<file path="src/rtl/shared_reg_arbiter.sv">
// Round-robin arbiter that lets N requesters write one shared WIDTH-bit register
// over valid/ready, then holds off new requests for HOLD quiet cycles after each write.
module shared_reg_arbiter #(
    parameter int unsigned N     = 4,
    parameter int unsigned WIDTH = 8,
    parameter int unsigned HOLD  = 2
) (
    input  logic                   clk,
    input  logic                   rst,
    input  logic [N-1:0]           req_valid,
    input  logic [N*WIDTH-1:0]     req_data,
    output logic [N-1:0]           req_ready,
    output logic [WIDTH-1:0]       q,
    output logic                   q_valid,
    output logic [$clog2(N)-1:0]   grant_id,
    output logic                   busy
);

    localparam int unsigned PTR_W = $clog2(N);
    localparam int unsigned CNT_W = 4;

    localparam logic [0:0] ST_IDLE = 1'b0;
    localparam logic [0:0] ST_HOLD = 1'b1;

    logic [0:0]       state_q, state_d;
    logic [CNT_W-1:0] cnt_q,   cnt_d;
    logic [PTR_W-1:0] ptr_q,   ptr_d;
    logic [WIDTH-1:0] q_q,     q_d;
    logic             q_valid_q, q_valid_d;
    logic [PTR_W-1:0] grant_q, grant_d;
    logic             busy_q,  busy_d;

    logic             found;
    logic [PTR_W-1:0] win;
    logic [N-1:0]     rot_valid;
    logic [WIDTH-1:0] win_data;
    logic             accept;

    // Rotate the request vector so index 0 is the current priority holder.
    always_comb begin : arb_search
        rot_valid = N'({req_valid, req_valid} >> ptr_q);
        found     = 1'b0;
        win       = '0;
        for (int unsigned off = 0; off < N; off++) begin
            if (!found && rot_valid[off]) begin
                found = 1'b1;
                win   = PTR_W'((32'(ptr_q) + off) % N);
            end
        end
    end

    always_comb begin : data_mux
        win_data = '0;
        for (int unsigned i = 0; i < N; i++) begin
            if (win == PTR_W'(i)) begin
                win_data = req_data[i*WIDTH +: WIDTH];
            end
        end
    end

    assign accept    = !rst && (state_q == ST_IDLE) && found;
    assign req_ready = accept ? (N'(1) << win) : '0;

    // Next-state and registered-output logic.
    always_comb begin : fsm_next
        state_d   = state_q;
        cnt_d     = cnt_q;
        ptr_d     = ptr_q;
        q_d       = q_q;
        q_valid_d = 1'b0;
        grant_d   = grant_q;
        busy_d    = busy_q;
        case (state_q)
            ST_IDLE: begin
                if (found) begin
                    q_d       = win_data;
                    grant_d   = win;
                    q_valid_d = 1'b1;
                    ptr_d     = (32'(win) == N - 1) ? '0 : win + PTR_W'(1);
                    if (HOLD != 0) begin
                        state_d = ST_HOLD;
                        cnt_d   = CNT_W'(HOLD - 1);
                        busy_d  = 1'b1;
                    end
                end
            end
            ST_HOLD: begin
                if (cnt_q == '0) begin
                    state_d = ST_IDLE;
                    busy_d  = 1'b0;
                end else begin
                    cnt_d = cnt_q - CNT_W'(1);
                end
            end
            default: begin
                state_d = ST_IDLE;
                busy_d  = 1'b0;
            end
        endcase
    end

    always_ff @(posedge clk) begin : fsm_regs
        if (rst) begin
            state_q   <= ST_IDLE;
            cnt_q     <= '0;
            ptr_q     <= '0;
            q_q       <= '0;
            q_valid_q <= 1'b0;
            grant_q   <= '0;
            busy_q    <= 1'b0;
        end else begin
            state_q   <= state_d;
            cnt_q     <= cnt_d;
            ptr_q     <= ptr_d;
            q_q       <= q_d;
            q_valid_q <= q_valid_d;
            grant_q   <= grant_d;
            busy_q    <= busy_d;
        end
    end

    assign q        = q_q;
    assign q_valid  = q_valid_q;
    assign grant_id = grant_q;
    assign busy     = busy_q;

endmodule

</file>
<file path="config.mk">
export PLATFORM = ihp-sg13g2
export DESIGN_NAME = shared_reg_arbiter
export DESIGN_NICKNAME = d
export VERILOG_FILES = /design/src/rtl/shared_reg_arbiter.sv
export SDC_FILE = /design/constraint.sdc
export NUM_CORES = 1
export LEC_CHECK = 0
export BUFFER_PORTS_ARGS = -buffer_cell sg13g2_buf_4
export CAP_MARGIN = 25
export CORE_MARGIN = 20
export CORE_UTILIZATION = 45
export DETAILED_ROUTE_END_ITERATION = 10
export PLACE_DENSITY_LB_ADDON = 0.2
export SLEW_MARGIN = 20
export SYNTH_ARGS = -nofsm -noshare
export SYNTH_HDL_FRONTEND = slang
export SYNTH_SLANG_ARGS = --single-unit
</file>
<file path="constraint.sdc">
create_clock -name clk -period 1.3 [get_ports clk]
set_clock_uncertainty 0.1 [all_clocks]
set_input_delay 0 -clock clk [delete_from_list [all_inputs] [get_ports clk]]
set_output_delay 0 -clock clk [all_outputs]
set_load 0.02 [all_outputs]
</file>
After elaboration in Yosys (flattened, before gate mapping)
Index checks and enable logic that the tools add are counted.

storage, ports and cells
  bits in registers = 19
  word-level logic and storage cells = 59

cells by class
  $add $sub $neg = 5
  equality and inequality tests = 6
  shifts and indexed selects = 2
  multiplexer cells = 23
  bitwise operators = 1
  reduce and logical (&&, ||, !) cells = 15

operator list
  cell                 number
  $mux 8               4
  $mux 4               3
  $mux 2               5
  $mux 1               8
  $pmux 4 s2           1
  $shr 8x2->4          1
  $reduce_and 2->1     3
  $logic_and 1x1->1    5
  $add 2x1->2 const B  2
  $add 2x2->2 const B  2
  $eq 2x2->1 const B   2
  $logic_not 1->1      4
  $logic_not 4->1      1
  $ne 2x2->1 const B   2
  $pmux 1 s2           2
  $shl 1x2->4 const A  1
  $sub 4x1->4 const B  1
  $eq 2x1->1 const B   1
  $logic_not 2->1      1
  $ne 2x1->1 const B   1
  $reduce_or 2->1      1
  $not 1->1            1

Longest topological paths before layout
Gate-level depths: netlist of the first run.

  depth in word-level cells = 16
  mapped depth = 7
  mapped depth without buffers = 5

Least setup slack after synthesis of the first run
No wires, ideal clock.

  path kind = register to register
  start point = register ptr_q[1]
  end point = register q_q[0] (netlist: q[0])
  library setup time = 127 ps
  data arrival time = 901 ps
  path slack = 172 ps
  cell stages (with the launch flop) = 8
  period minus slack after synthesis = 1128 ps
  cell sequence = dfrbpq_1 mux2_1 a22oi_1 buf_8 buf_16 a21oi_2 o21ai_1 nand3_1

between the ends
  longest elaborated chain between the ends = 16
  elaborated cells between the ends (all ways) = 27
  classes of those cells = 3 x add/sub; 3 x eq/ne; 1 x shift; 12 x mux; 8 x reduce/logical

RTL lines
  what                    line  RTL
  start, declared         27    logic [PTR_W-1:0] ptr_q, ptr_d;
  start signal, assigned  114   ptr_q <= ptr_d;
  $shr 8x2->4             41    rot_valid = N'({req_valid, req_valid} >> ptr_q);
  $mux 1                  45    if (!found && rot_valid[off]) begin
  $logic_not 1->1         45
  $logic_and 1x1->1       45
  $mux 1                  45
  $logic_not 1->1         45
  $logic_and 1x1->1       45
  $mux 1                  45
  $logic_not 1->1         45
  $logic_and 1x1->1       45
  $mux 2                  45
  $logic_not 2->1         55    if (win == PTR_W'(i)) begin
  $mux 8 (4 in series)    55
  end signal, assigned    115   q_q <= q_d;
  end, declared           28    logic [WIDTH-1:0] q_q, q_d;

Parallel ways exist; a longest one is shown, timed or not.
A chain may end at the register's enable or synchronous reset.

Final worst setup path of the first run
  start point = register ptr_q[0]
  end point = output req_ready[3]

between the ends
  longest elaborated chain between the ends = 13
  elaborated cells between the ends (all ways) = 21
  classes of those cells = 3 x add/sub; 2 x shift; 9 x mux; 7 x reduce/logical

RTL lines
  what                                              line    RTL
  $shr 8x2->4                                       41
  $mux 1                                            45
  $logic_not 1->1                                   45
  $logic_and 1x1->1                                 45
  $mux 1                                            45
  $logic_not 1->1                                   45
  $logic_and 1x1->1                                 45
  $mux 1                                            45
  $logic_not 1->1                                   45
  $logic_and 1x1->1                                 45
  $mux 2 or $mux 1 (tied branches)                  45
  $shl 1x2->4 or $logic_and 1x1->1 (tied branches)  62, 61
  $mux 4 (*)                                        62      assign req_ready = accept ? (N'(1) << win) : '0;
  end, declared                                     12      output logic [N-1:0] req_ready,

Mark *: on every way between the ends. The rest lies on a longest branch, timed or not.

==> results of run 1 <==
-- cell usage after synthesis (all sizes together) --
cell    count  area share
a21o        1      0.0049
a21oi      24        0.10
a221oi      1      0.0056
a22oi       2      0.0084
and2        6       0.022
and3       16       0.078
and4        1      0.0056
buf        12        0.11
dfrbpq     19        0.36
inv        25       0.053
mux2        1      0.0070
nand2       8       0.022
nand2b      1      0.0035
nand3      18       0.063
nand3b      1      0.0049
nor2        3      0.0084
nor2b       4       0.014
nor3        7       0.025
nor4        1      0.0084
o21ai      22       0.077
or2         1      0.0035
or3         1      0.0049
or4         1      0.0056
tiehi       1      0.0028
xnor2       1      0.0056
-- through the flow --
stage,total power [W],utilization,std cells,cell area (µm²),hold WS [ns]
final,0.00164,0.674,271,3650,-0.000515
after global routing,0.00172,0.674,271,3650,0.0149
after CTS,0.00163,0.659,266,3570,0.00163
after detailed placement,0.00134,0.623,253,3370,0.136
after global placement,0.00133,0.623,253,3370,0.135
after floorplan,0.00121,-,196,2720,0.0491
-- per-layer routing --
| layer | vias up | GRT usage |
|---|---|---|
| Metal3 | 23 | 0.0912 |
| Metal4 | 0 | 0 |
| Metal1 | 788 | - |
| Metal2 | 605 | 0.157 |
| Metal5 | - | 0 |
-- timing repair --
item	in CTS	in global routing
endpoints found under the hold margin	7	0
setup buffers	0	5
hold buffers	7	0
pin swaps	0	7
resized for setup	2	11
setup endpoints to repair	4	9
-- worst paths after layout --
kind	end	cells after the start	slack [ns]
max reg2reg	q[5]	8	0.06
min reg2reg	cnt_q[3]	2	0.19
min	q[5]	5	-0.0005
max	req_ready[3]	7	0.06
-- state kept, by name, indices dropped and copies added (netlist names) --
register and flops:
busy 1, q 8, ptr_q 2, cnt_q 4, state_q 1, grant_id 2
q_valid 1
-- kinds of logic after synthesis --
family / Yosys count / synth area share
simple gates: 69 / 0.269
compound gates: 50 / 0.199
buf+inv: 37 / 0.158
flops: 19 / 0.359
xor+xnor: 1 / 0.00560
mux: 1 / 0.00700
other cells: 1 / 0.00280
-- critical path, delay by kind of cell, from the launching register on --
| kind | cells | cell delay [ns] |
|---|---|---|
| buffers and inverters | 3 | 0.30 |
| DFF | 1 | 0.21 |
| and+or+nand+nor | 3 | 0.28 |
| AOI/OAI and AO/OA | 1 | 0.17 |
-- power by group --
group / switching (W) / internal, W
clock: 0.000126 / 0.000143
combinational: 0.000228 / 0.000246
sequential: 0.0000279 / 0.000871
total: 0.000381 / 0.00126
-- area by class of cell --
class,instances,area [µm²]
inverter,25,142
timing repair buffer,81,1090
tie,19,138
clock inverter,1,5.44
clock buffer,5,72.6
sequential,19,934
multi-input combinational,121,1270
fill,284,1760
==> impl_metrics.env, run 1 <==
export IMPL_crit_slowest_cell="dfrbpq_2"
export IMPL_wl_per_cell_um=21.4
export IMPL_grt_pass1_wl_um=8900
export IMPL_tns_ns=0
export IMPL_avgSynthCellArea_um2=14.6
export IMPL_placementRows=19
export IMPL_cts_tree="built"
export IMPL_netlist_area_um2=2590
export IMPL_wl_metal4_um=162
export IMPL_synth_seq_area_share=0.359
export IMPL_cp_start_kind="flip-flop"
export IMPL_numCtsBuffers=5
export IMPL_worstPathRequired_ns=1.20
export IMPL_hold_viol=1
export IMPL_grt_max_degree=9
export IMPL_drive_above_1_share=0.321
export IMPL_final_min_clock_period_ns=1.24
export IMPL_viasPerCell=5.23
export IMPL_initial_core_util=0.479
export IMPL_wl_um=5810
export IMPL_h_tree_depth=2
export IMPL_layout_commonest_cell="buf_4"
export IMPL_finalSetupViolations=0
export IMPL_end_kind="output port"
export IMPL_crit_path_cell_trace="nor2b_1 > a221oi_1 > buf_2 > and2_2 > inv_4 > nor3_2 > buf_4"
export IMPL_timing_final_ws_setup_ns=0.0558
export IMPL_finalWeightedCongestion=0.548
export IMPL_io_buffers=53
export IMPL_rsz0062_at_grt="yes"
export IMPL_clockBufferDepth=2
export IMPL_clock_root_buffer="buf_4"
export IMPL_maxUsedRoutingLayer="Metal4"
export IMPL_regToRegStartpoint="ptr_q[1]"
export IMPL_p_leak_nw=137
export IMPL_drtAntennaViolNets=0
export IMPL_critPathMaxFanout=5
export IMPL_cts_sinks=19
export IMPL_area_growth_pct=40.8
export IMPL_grt_overflow_total=0
export IMPL_grt_usage=0.0599
export IMPL_first_pass_iters=4
export IMPL_hold_start="req_data[21]"
export IMPL_hpwl_um=4730
export IMPL_p_per_area_nw_per_um2=450
export IMPL_peakVddDrop_v=0.00179
export IMPL_place_ws_ns=0.00616
export IMPL_ys_ff_latch=19
export IMPL_violations="negative hold slack"
export IMPL_status="finished, violations left"
export IMPL_die_area_um2=13400
export IMPL_n_antenna_cell=0
export IMPL_relSlewSlack=0.913
export IMPL_cap_violations=0
export IMPL_path_clk_slew_ns=0.04
export IMPL_drv_fanout=0
export IMPL_crit_start="ptr_q[0]"
export IMPL_finalCritPeriodShare=0.957
export IMPL_syn_inst=178
export IMPL_yosysWarnings=1
export IMPL_pin_count=54
export IMPL_drt_iter0_markers=69
export IMPL_wl_metal2_um=3270
export IMPL_drc=0
export IMPL_metal3_length_um=2380
export IMPL_clk_latency_ns=0.18
export IMPL_crit_type="flip-flop to output port"
export IMPL_layout_common_cells="buf_4, inv_1, o21ai_1"
export IMPL_max_freq_mhz=804
export IMPL_antenna_found_initial=0
export IMPL_grt_pass1_vias=1454
export IMPL_fp_dieW_um=116
export IMPL_num_vias=1416
export IMPL_final_nets=310
export IMPL_worstMarginPinSlew_ns=0.218
export IMPL_slew_violations=0
export IMPL_hold_slack_ns=-0.000515
export IMPL_taps=0
export IMPL_hold_class="input pin to flip-flop"
export IMPL_cpPeakStageDelay_ns=0.21
export IMPL_ys_types=31
export IMPL_core_area_um2=5410
export IMPL_fp_dieH_um=116
export IMPL_arrival_ns=1.14
Power figures use the tool's default switching activity.
==> run 2, diff against run 1 <==
--- a/config.mk
+++ b/config.mk
@@ -10,7 +10,7 @@
 export CORE_MARGIN = 20
 export CORE_UTILIZATION = 45
 export DETAILED_ROUTE_END_ITERATION = 10
-export PLACE_DENSITY_LB_ADDON = 0.2
+export PLACE_DENSITY = 0.72
 export SLEW_MARGIN = 20
 export SYNTH_ARGS = -nofsm -noshare
 export SYNTH_HDL_FRONTEND = slang
==> run 2 against run 1 <==
  * The flow still finishes with violations (negative hold slack)
  * Routed wire length rose by 3.5%
  * Sequential share of layout area rose by 0.089 points
  * Flip-flop and latch count did not move
  * Via count rose by 6.1%
  * Critical path type unchanged
  * Clock power rose by 3%
  * Total power rose by 1.2%
==> impl_metrics.env, run 2 (synthesis gave the netlist of run 1 again) <==
export IMPL_status="finished, violations left"
export IMPL_violations="negative hold slack"
export IMPL_largest_reg_flops=8
export IMPL_metal3_length_um=2470
export IMPL_max_freq_mhz=779
export IMPL_cts_tree="built"
export IMPL_grt_overflow_total=0
export IMPL_finalWeightedCongestion=0.569
export IMPL_viasPerCell=5.56
export IMPL_cts_sinks=19
export IMPL_io_buffers=53
export IMPL_drt_iter0_markers=128
export IMPL_num_vias=1502
export IMPL_hold_class="input pin to flip-flop"
export IMPL_wl_metal4_um=200
export IMPL_wl_per_cell_um=22.3
export IMPL_drc=0
export IMPL_grt_pass1_wl_um=9090
export IMPL_grt_max_degree=9
export IMPL_die_area_um2=13400
export IMPL_path_clk_slew_ns=0.04
export IMPL_worstMarginPinSlew_ns=0.220
export IMPL_fp_dieH_um=116
export IMPL_taps=0
export IMPL_h_tree_depth=2
export IMPL_clock_root_buffer="buf_4"
export IMPL_first_pass_iters=4
export IMPL_area_growth_pct=40.3
export IMPL_layout_common_cells="buf_4, inv_1, o21ai_1"
export IMPL_p_leak_nw=136
export IMPL_slew_violations=0
export IMPL_hold_slack_ns=-0.00214
export IMPL_grt_pass1_vias=1492
export IMPL_worstPathRequired_ns=1.20
export IMPL_n_antenna_cell=0
export IMPL_hold_viol=1
export IMPL_drv_fanout=0
export IMPL_final_nets=309
export IMPL_antenna_found_initial=0
export IMPL_n_fill_cell=290
export IMPL_wl_metal2_um=3340
export IMPL_relSlewSlack=0.912
export IMPL_fp_dieW_um=116
export IMPL_crit_type="flip-flop to output port"
export IMPL_p_total_w=0.00166
export IMPL_grt_usage=0.0604
export IMPL_pin_count=54
export IMPL_place_ws_ns=0.0387
export IMPL_core_area_um2=5410
export IMPL_clk_latency_ns=0.19
export IMPL_hpwl_um=4820
export IMPL_cap_violations=0
export IMPL_placementRows=19
export IMPL_critPathMaxFanout=5
export IMPL_maxUsedRoutingLayer="Metal4"
export IMPL_tns_ns=0
export IMPL_peakVddDrop_v=0.00560
export IMPL_timing_final_ws_setup_ns=0.0167
export IMPL_drive_above_1_share=0.326
export IMPL_layout_commonest_cell="buf_4"
export IMPL_rsz0062_at_grt="yes"
export IMPL_drtAntennaViolNets=0
export IMPL_arrival_ns=1.18
export IMPL_cp_start_kind="flip-flop"
export IMPL_initial_core_util=0.479
export IMPL_finalCritPeriodShare=0.987
export IMPL_numCtsBuffers=5
export IMPL_r2r_setup_slack_ns=0.04
export IMPL_finalSetupViolations=0
export IMPL_final_min_clock_period_ns=1.28
export IMPL_p_per_area_nw_per_um2=457
export IMPL_clockBufferDepth=2
export IMPL_wl_um=6010
export IMPL_end_kind="output port"
run 2: layout make-up:
type | instances | area (µm²) | area share
Inverter | 25 | 138 | 0.0379
Sequential cell | 19 | 934 | 0.257
Timing Repair Buffer | 80 | 1070 | 0.295
Clock buffer | 5 | 72.6 | 0.0200
Tie cell | 19 | 138 | 0.0379
Multi-Input combinational cell | 121 | 1280 | 0.351
Clock inverter | 1 | 5.44 | 0.00150
run 2: timing repair:
action / 4_1_cts / 5_1_grt
endpoints found under the hold margin: 3 / 0
hold buffers: 4 / 0
gates resized for setup: 2 / 13
pin swaps: 0 / 14
endpoints found under the setup margin: 3 / 10
setup buffers: 1 / 5
run 2: path summary, 6_finish.rpt:
check | from | to | cells past startpoint
setup / recovery | ptr_q[1] | req_ready[1] | 7
hold / removal | req_data[5] | q[5] | 5
setup reg to reg | ptr_q[1] | q[7] | 7
hold reg to reg | cnt_q[3] | cnt_q[3] | 2
run 2: power by group:
part           switching (W)  total [W]  internal [W]
registers          0.0000273   0.000898      0.000871
logic               0.000234   0.000486      0.000253
clock network       0.000135   0.000278      0.000144
run 2: critical path: stages, from the launching register on:
cell,delay (ns)
dfrbpq_2,0.22
buf_8,0.08
nor2b_1,0.10
a22oi_1,0.13
and2_2,0.14
buf_4,0.09
nor3_2,0.10
buf_4,0.13
run 2: layer usage:
layer | GRT usage | vias up
Metal1 | - | 791
Metal2 | 0.161 | 675
Metal3 | 0.0897 | 36
Metal4 | 0 | 0
Metal5 | 0 | -
run 2: stage by stage:
stage,util,cell area [µm²],cells,hold WS [ns]
final,0.672,3640,270,-0.00214
after global routing,0.672,3640,270,0.00924
after CTS,0.653,3530,266,0.0000397
after detailed placement,0.624,3380,255,0.135
after global placement,0.624,3380,255,0.137
after floorplan,-,2720,196,0.0491
==> run 3, diff against run 2 <==
--- a/config.mk
+++ b/config.mk
@@ -11,6 +11,7 @@
 export CORE_UTILIZATION = 45
 export DETAILED_ROUTE_END_ITERATION = 10
 export PLACE_DENSITY = 0.72
+export REMOVE_ABC_BUFFERS = 1
 export SLEW_MARGIN = 20
 export SYNTH_ARGS = -nofsm -noshare
 export SYNTH_HDL_FRONTEND = slang
==> run 3 against run 2 <==
  * The flow now finishes without violations
  * Sequential share of layout area about the same
  * Total power rose by 0.27%
  * Flip-flop and latch count unchanged
  * Highest routed layer unchanged
==> impl_metrics.env, run 3 (synthesis gave the netlist of run 1 again) <==
export IMPL_status="complete, no violations"
export IMPL_arrival_ns=1.16
export IMPL_critPathMaxFanout=7
export IMPL_clk_latency_ns=0.18
export IMPL_layout_commonest_cell="buf_4"
export IMPL_taps=0
export IMPL_cts_sinks=19
export IMPL_hold_viol=0
export IMPL_final_core_util=0.672
export IMPL_clock_root_buffer="buf_4"
export IMPL_finalWeightedCongestion=0.552
export IMPL_rsz0062_at_grt="yes"
export IMPL_grt_overflow_total=0
export IMPL_die_area_um2=13400
export IMPL_final_cells=273
export IMPL_grt_usage=0.0647
export IMPL_power_frac_seq=0.540
export IMPL_cp_start_kind="flip-flop"
export IMPL_p_leak_nw=135
export IMPL_num_vias=1535
export IMPL_dp_cells=258
export IMPL_p_int_w=0.00127
export IMPL_numCtsBuffers=5
export IMPL_relSlewSlack=0.903
export IMPL_largest_reg_flops=8
export IMPL_power_share_switching=0.239
export IMPL_final_min_clock_period_ns=1.26
export IMPL_drtAntennaViolNets=0
export IMPL_area_growth_pct=40.4
export IMPL_core_area_um2=5410
export IMPL_cap_violations=0
export IMPL_cts_tree="built"
export IMPL_end_kind="output port"
export IMPL_drv_fanout=0
export IMPL_cpPeakStageDelay_ns=0.22
export IMPL_multiInputGateArea_um2=1270
export IMPL_initial_core_util=0.479
export IMPL_metal3_length_um=2800
export IMPL_antenna_found_initial=0
export IMPL_hold_slack_ns=0.00659
export IMPL_max_freq_mhz=791
export IMPL_slew_violations=0
export IMPL_wl_per_cell_um=22.7
export IMPL_drt_iter0_markers=57
export IMPL_finalCritPeriodShare=0.972
export IMPL_clockBufferDepth=2
export IMPL_drc=0
export IMPL_h_tree_depth=2
export IMPL_p_per_area_nw_per_um2=458
export IMPL_n_antenna_cell=0
export IMPL_wl_metal4_um=257
export IMPL_fp_dieH_um=116
export IMPL_fp_dieW_um=116
export IMPL_crit_type="flip-flop to output port"
export IMPL_crit_slowest_cell="dfrbpq_2"
export IMPL_layout_common_cells="buf_4, inv_1, o21ai_1"
export IMPL_hpwl_um=5010
export IMPL_timing_final_ws_setup_ns=0.0364
export IMPL_grt_pass1_wl_um=9860
export IMPL_wl_metal2_um=3150
export IMPL_placementRows=19
export IMPL_wl_um=6200
export IMPL_worstPathRequired_ns=1.20
export IMPL_comb_power_share=0.295
export IMPL_register_area_um2=934
export IMPL_first_pass_iters=4
export IMPL_grt_max_degree=9
export IMPL_pin_count=54
export IMPL_place_ws_ns=0.0136
export IMPL_p_total_w=0.00167
export IMPL_viasPerCell=5.62
export IMPL_crit_path_cell_trace="buf_1 > nor2b_1 > a221oi_1 > buf_2 > and2_2 > inv_2 > nor3_2 > buf_4"
export IMPL_n_fill_cell=286
export IMPL_drive_above_1_share=0.311
export IMPL_clkPwrFrac=0.165
export IMPL_finalSetupViolations=0
export IMPL_io_buffers=53
export IMPL_final_nets=312
export IMPL_hold_class="input pin to flip-flop"
export IMPL_grt_pass1_vias=1592
export IMPL_path_clk_slew_ns=0.04
export IMPL_worstMarginPinSlew_ns=0.243
export IMPL_p_switching_w=0.000398
export IMPL_peakVddDrop_v=0.00448
-- run 3: changes by cell type in the layout (fill, tap and decap cells not counted) --
cell | before | now
nor3_1 | 3 | 4
a21o_1 | 1 | 0
a21o_2 | 0 | 1
buf_8 | 2 | 3
nand2_2 | 0 | 1
nor3_2 | 4 | 3
dlygate4sd3_1 | 4 | 3
buf_1 | 12 | 20
nand2_1 | 8 | 7
buf_4 | 62 | 59
buf_2 | 5 | 3
-- run 3: cell type report --
| cell class | count | area share |
|---|---|---|
| multi-input cells | 121 | 0.350 |
| repair buffers | 83 | 0.296 |
| flip-flops and latches | 19 | 0.257 |
| tie cells | 19 | 0.0379 |
| inverters | 25 | 0.0379 |
| clock buffers | 5 | 0.0200 |
| clock inverters | 1 | 0.00150 |
-- run 3: power groups by stage --
| stage | clock, W | sequential [W] | combinational [W] |
|---|---|---|---|
| 2_1_floorplan | 0 | 0.000924 | 0.000195 |
| 3_5_place_dp | 0 | 0.000908 | 0.000445 |
| 3_3_place_gp | 0 | 0.000905 | 0.000434 |
| 6_report | 0.000274 | 0.000900 | 0.000492 |
| 4_1_cts | 0.000281 | 0.000900 | 0.000454 |
| 5_1_grt | 0.000304 | 0.000906 | 0.000536 |
-- run 3: metal layers --
| metal | part of all wire | GRT usage |
|---|---|---|
| Metal5 | 0 | 0 |
| Metal4 | 0.041 | 0 |
| Metal3 | 0.45 | 0.101 |
| Metal2 | 0.51 | 0.166 |
-- run 3: critical path, delay by kind of cell (launching register included) --
family	cells	cell delay [ns]
AND/OR/NAND/NOR	3	0.25
buffers and inverters	4	0.37
flip-flops	1	0.22
AO/OA/AOI/OAI	1	0.12
-- run 3: per-stage QoR --
stage | TNS, ns | cell area (µm²)
2_1_floorplan | -6.82 | 2450
3_3_place_gp | 0 | 3400
3_5_place_dp | 0 | 3400
4_1_cts | 0 | 3530
5_1_grt | -0.0866 | 3640
6_report | 0 | 3640
-- run 3: timing repair --
item / CTS / global route
hold buffers: 3 / 0
gates cloned: 0 / 0
endpoints found under the hold margin: 3 / 0
setup endpoints to repair: 3 / 9
pin swaps: 0 / 5
resized for setup: 2 / 13
setup buffers: 0 / 6
-- run 3: final timing paths --
path	from	to	slack [ns]	cells past startpoint
setup / recovery	ptr_q[1]	req_ready[3]	0.04	8
hold / removal	req_data[7]	q[7]	0.007	5
setup reg to reg	ptr_q[1]	q[6]	0.06	7
hold reg to reg	cnt_q[3]	cnt_q[3]	0.19	2
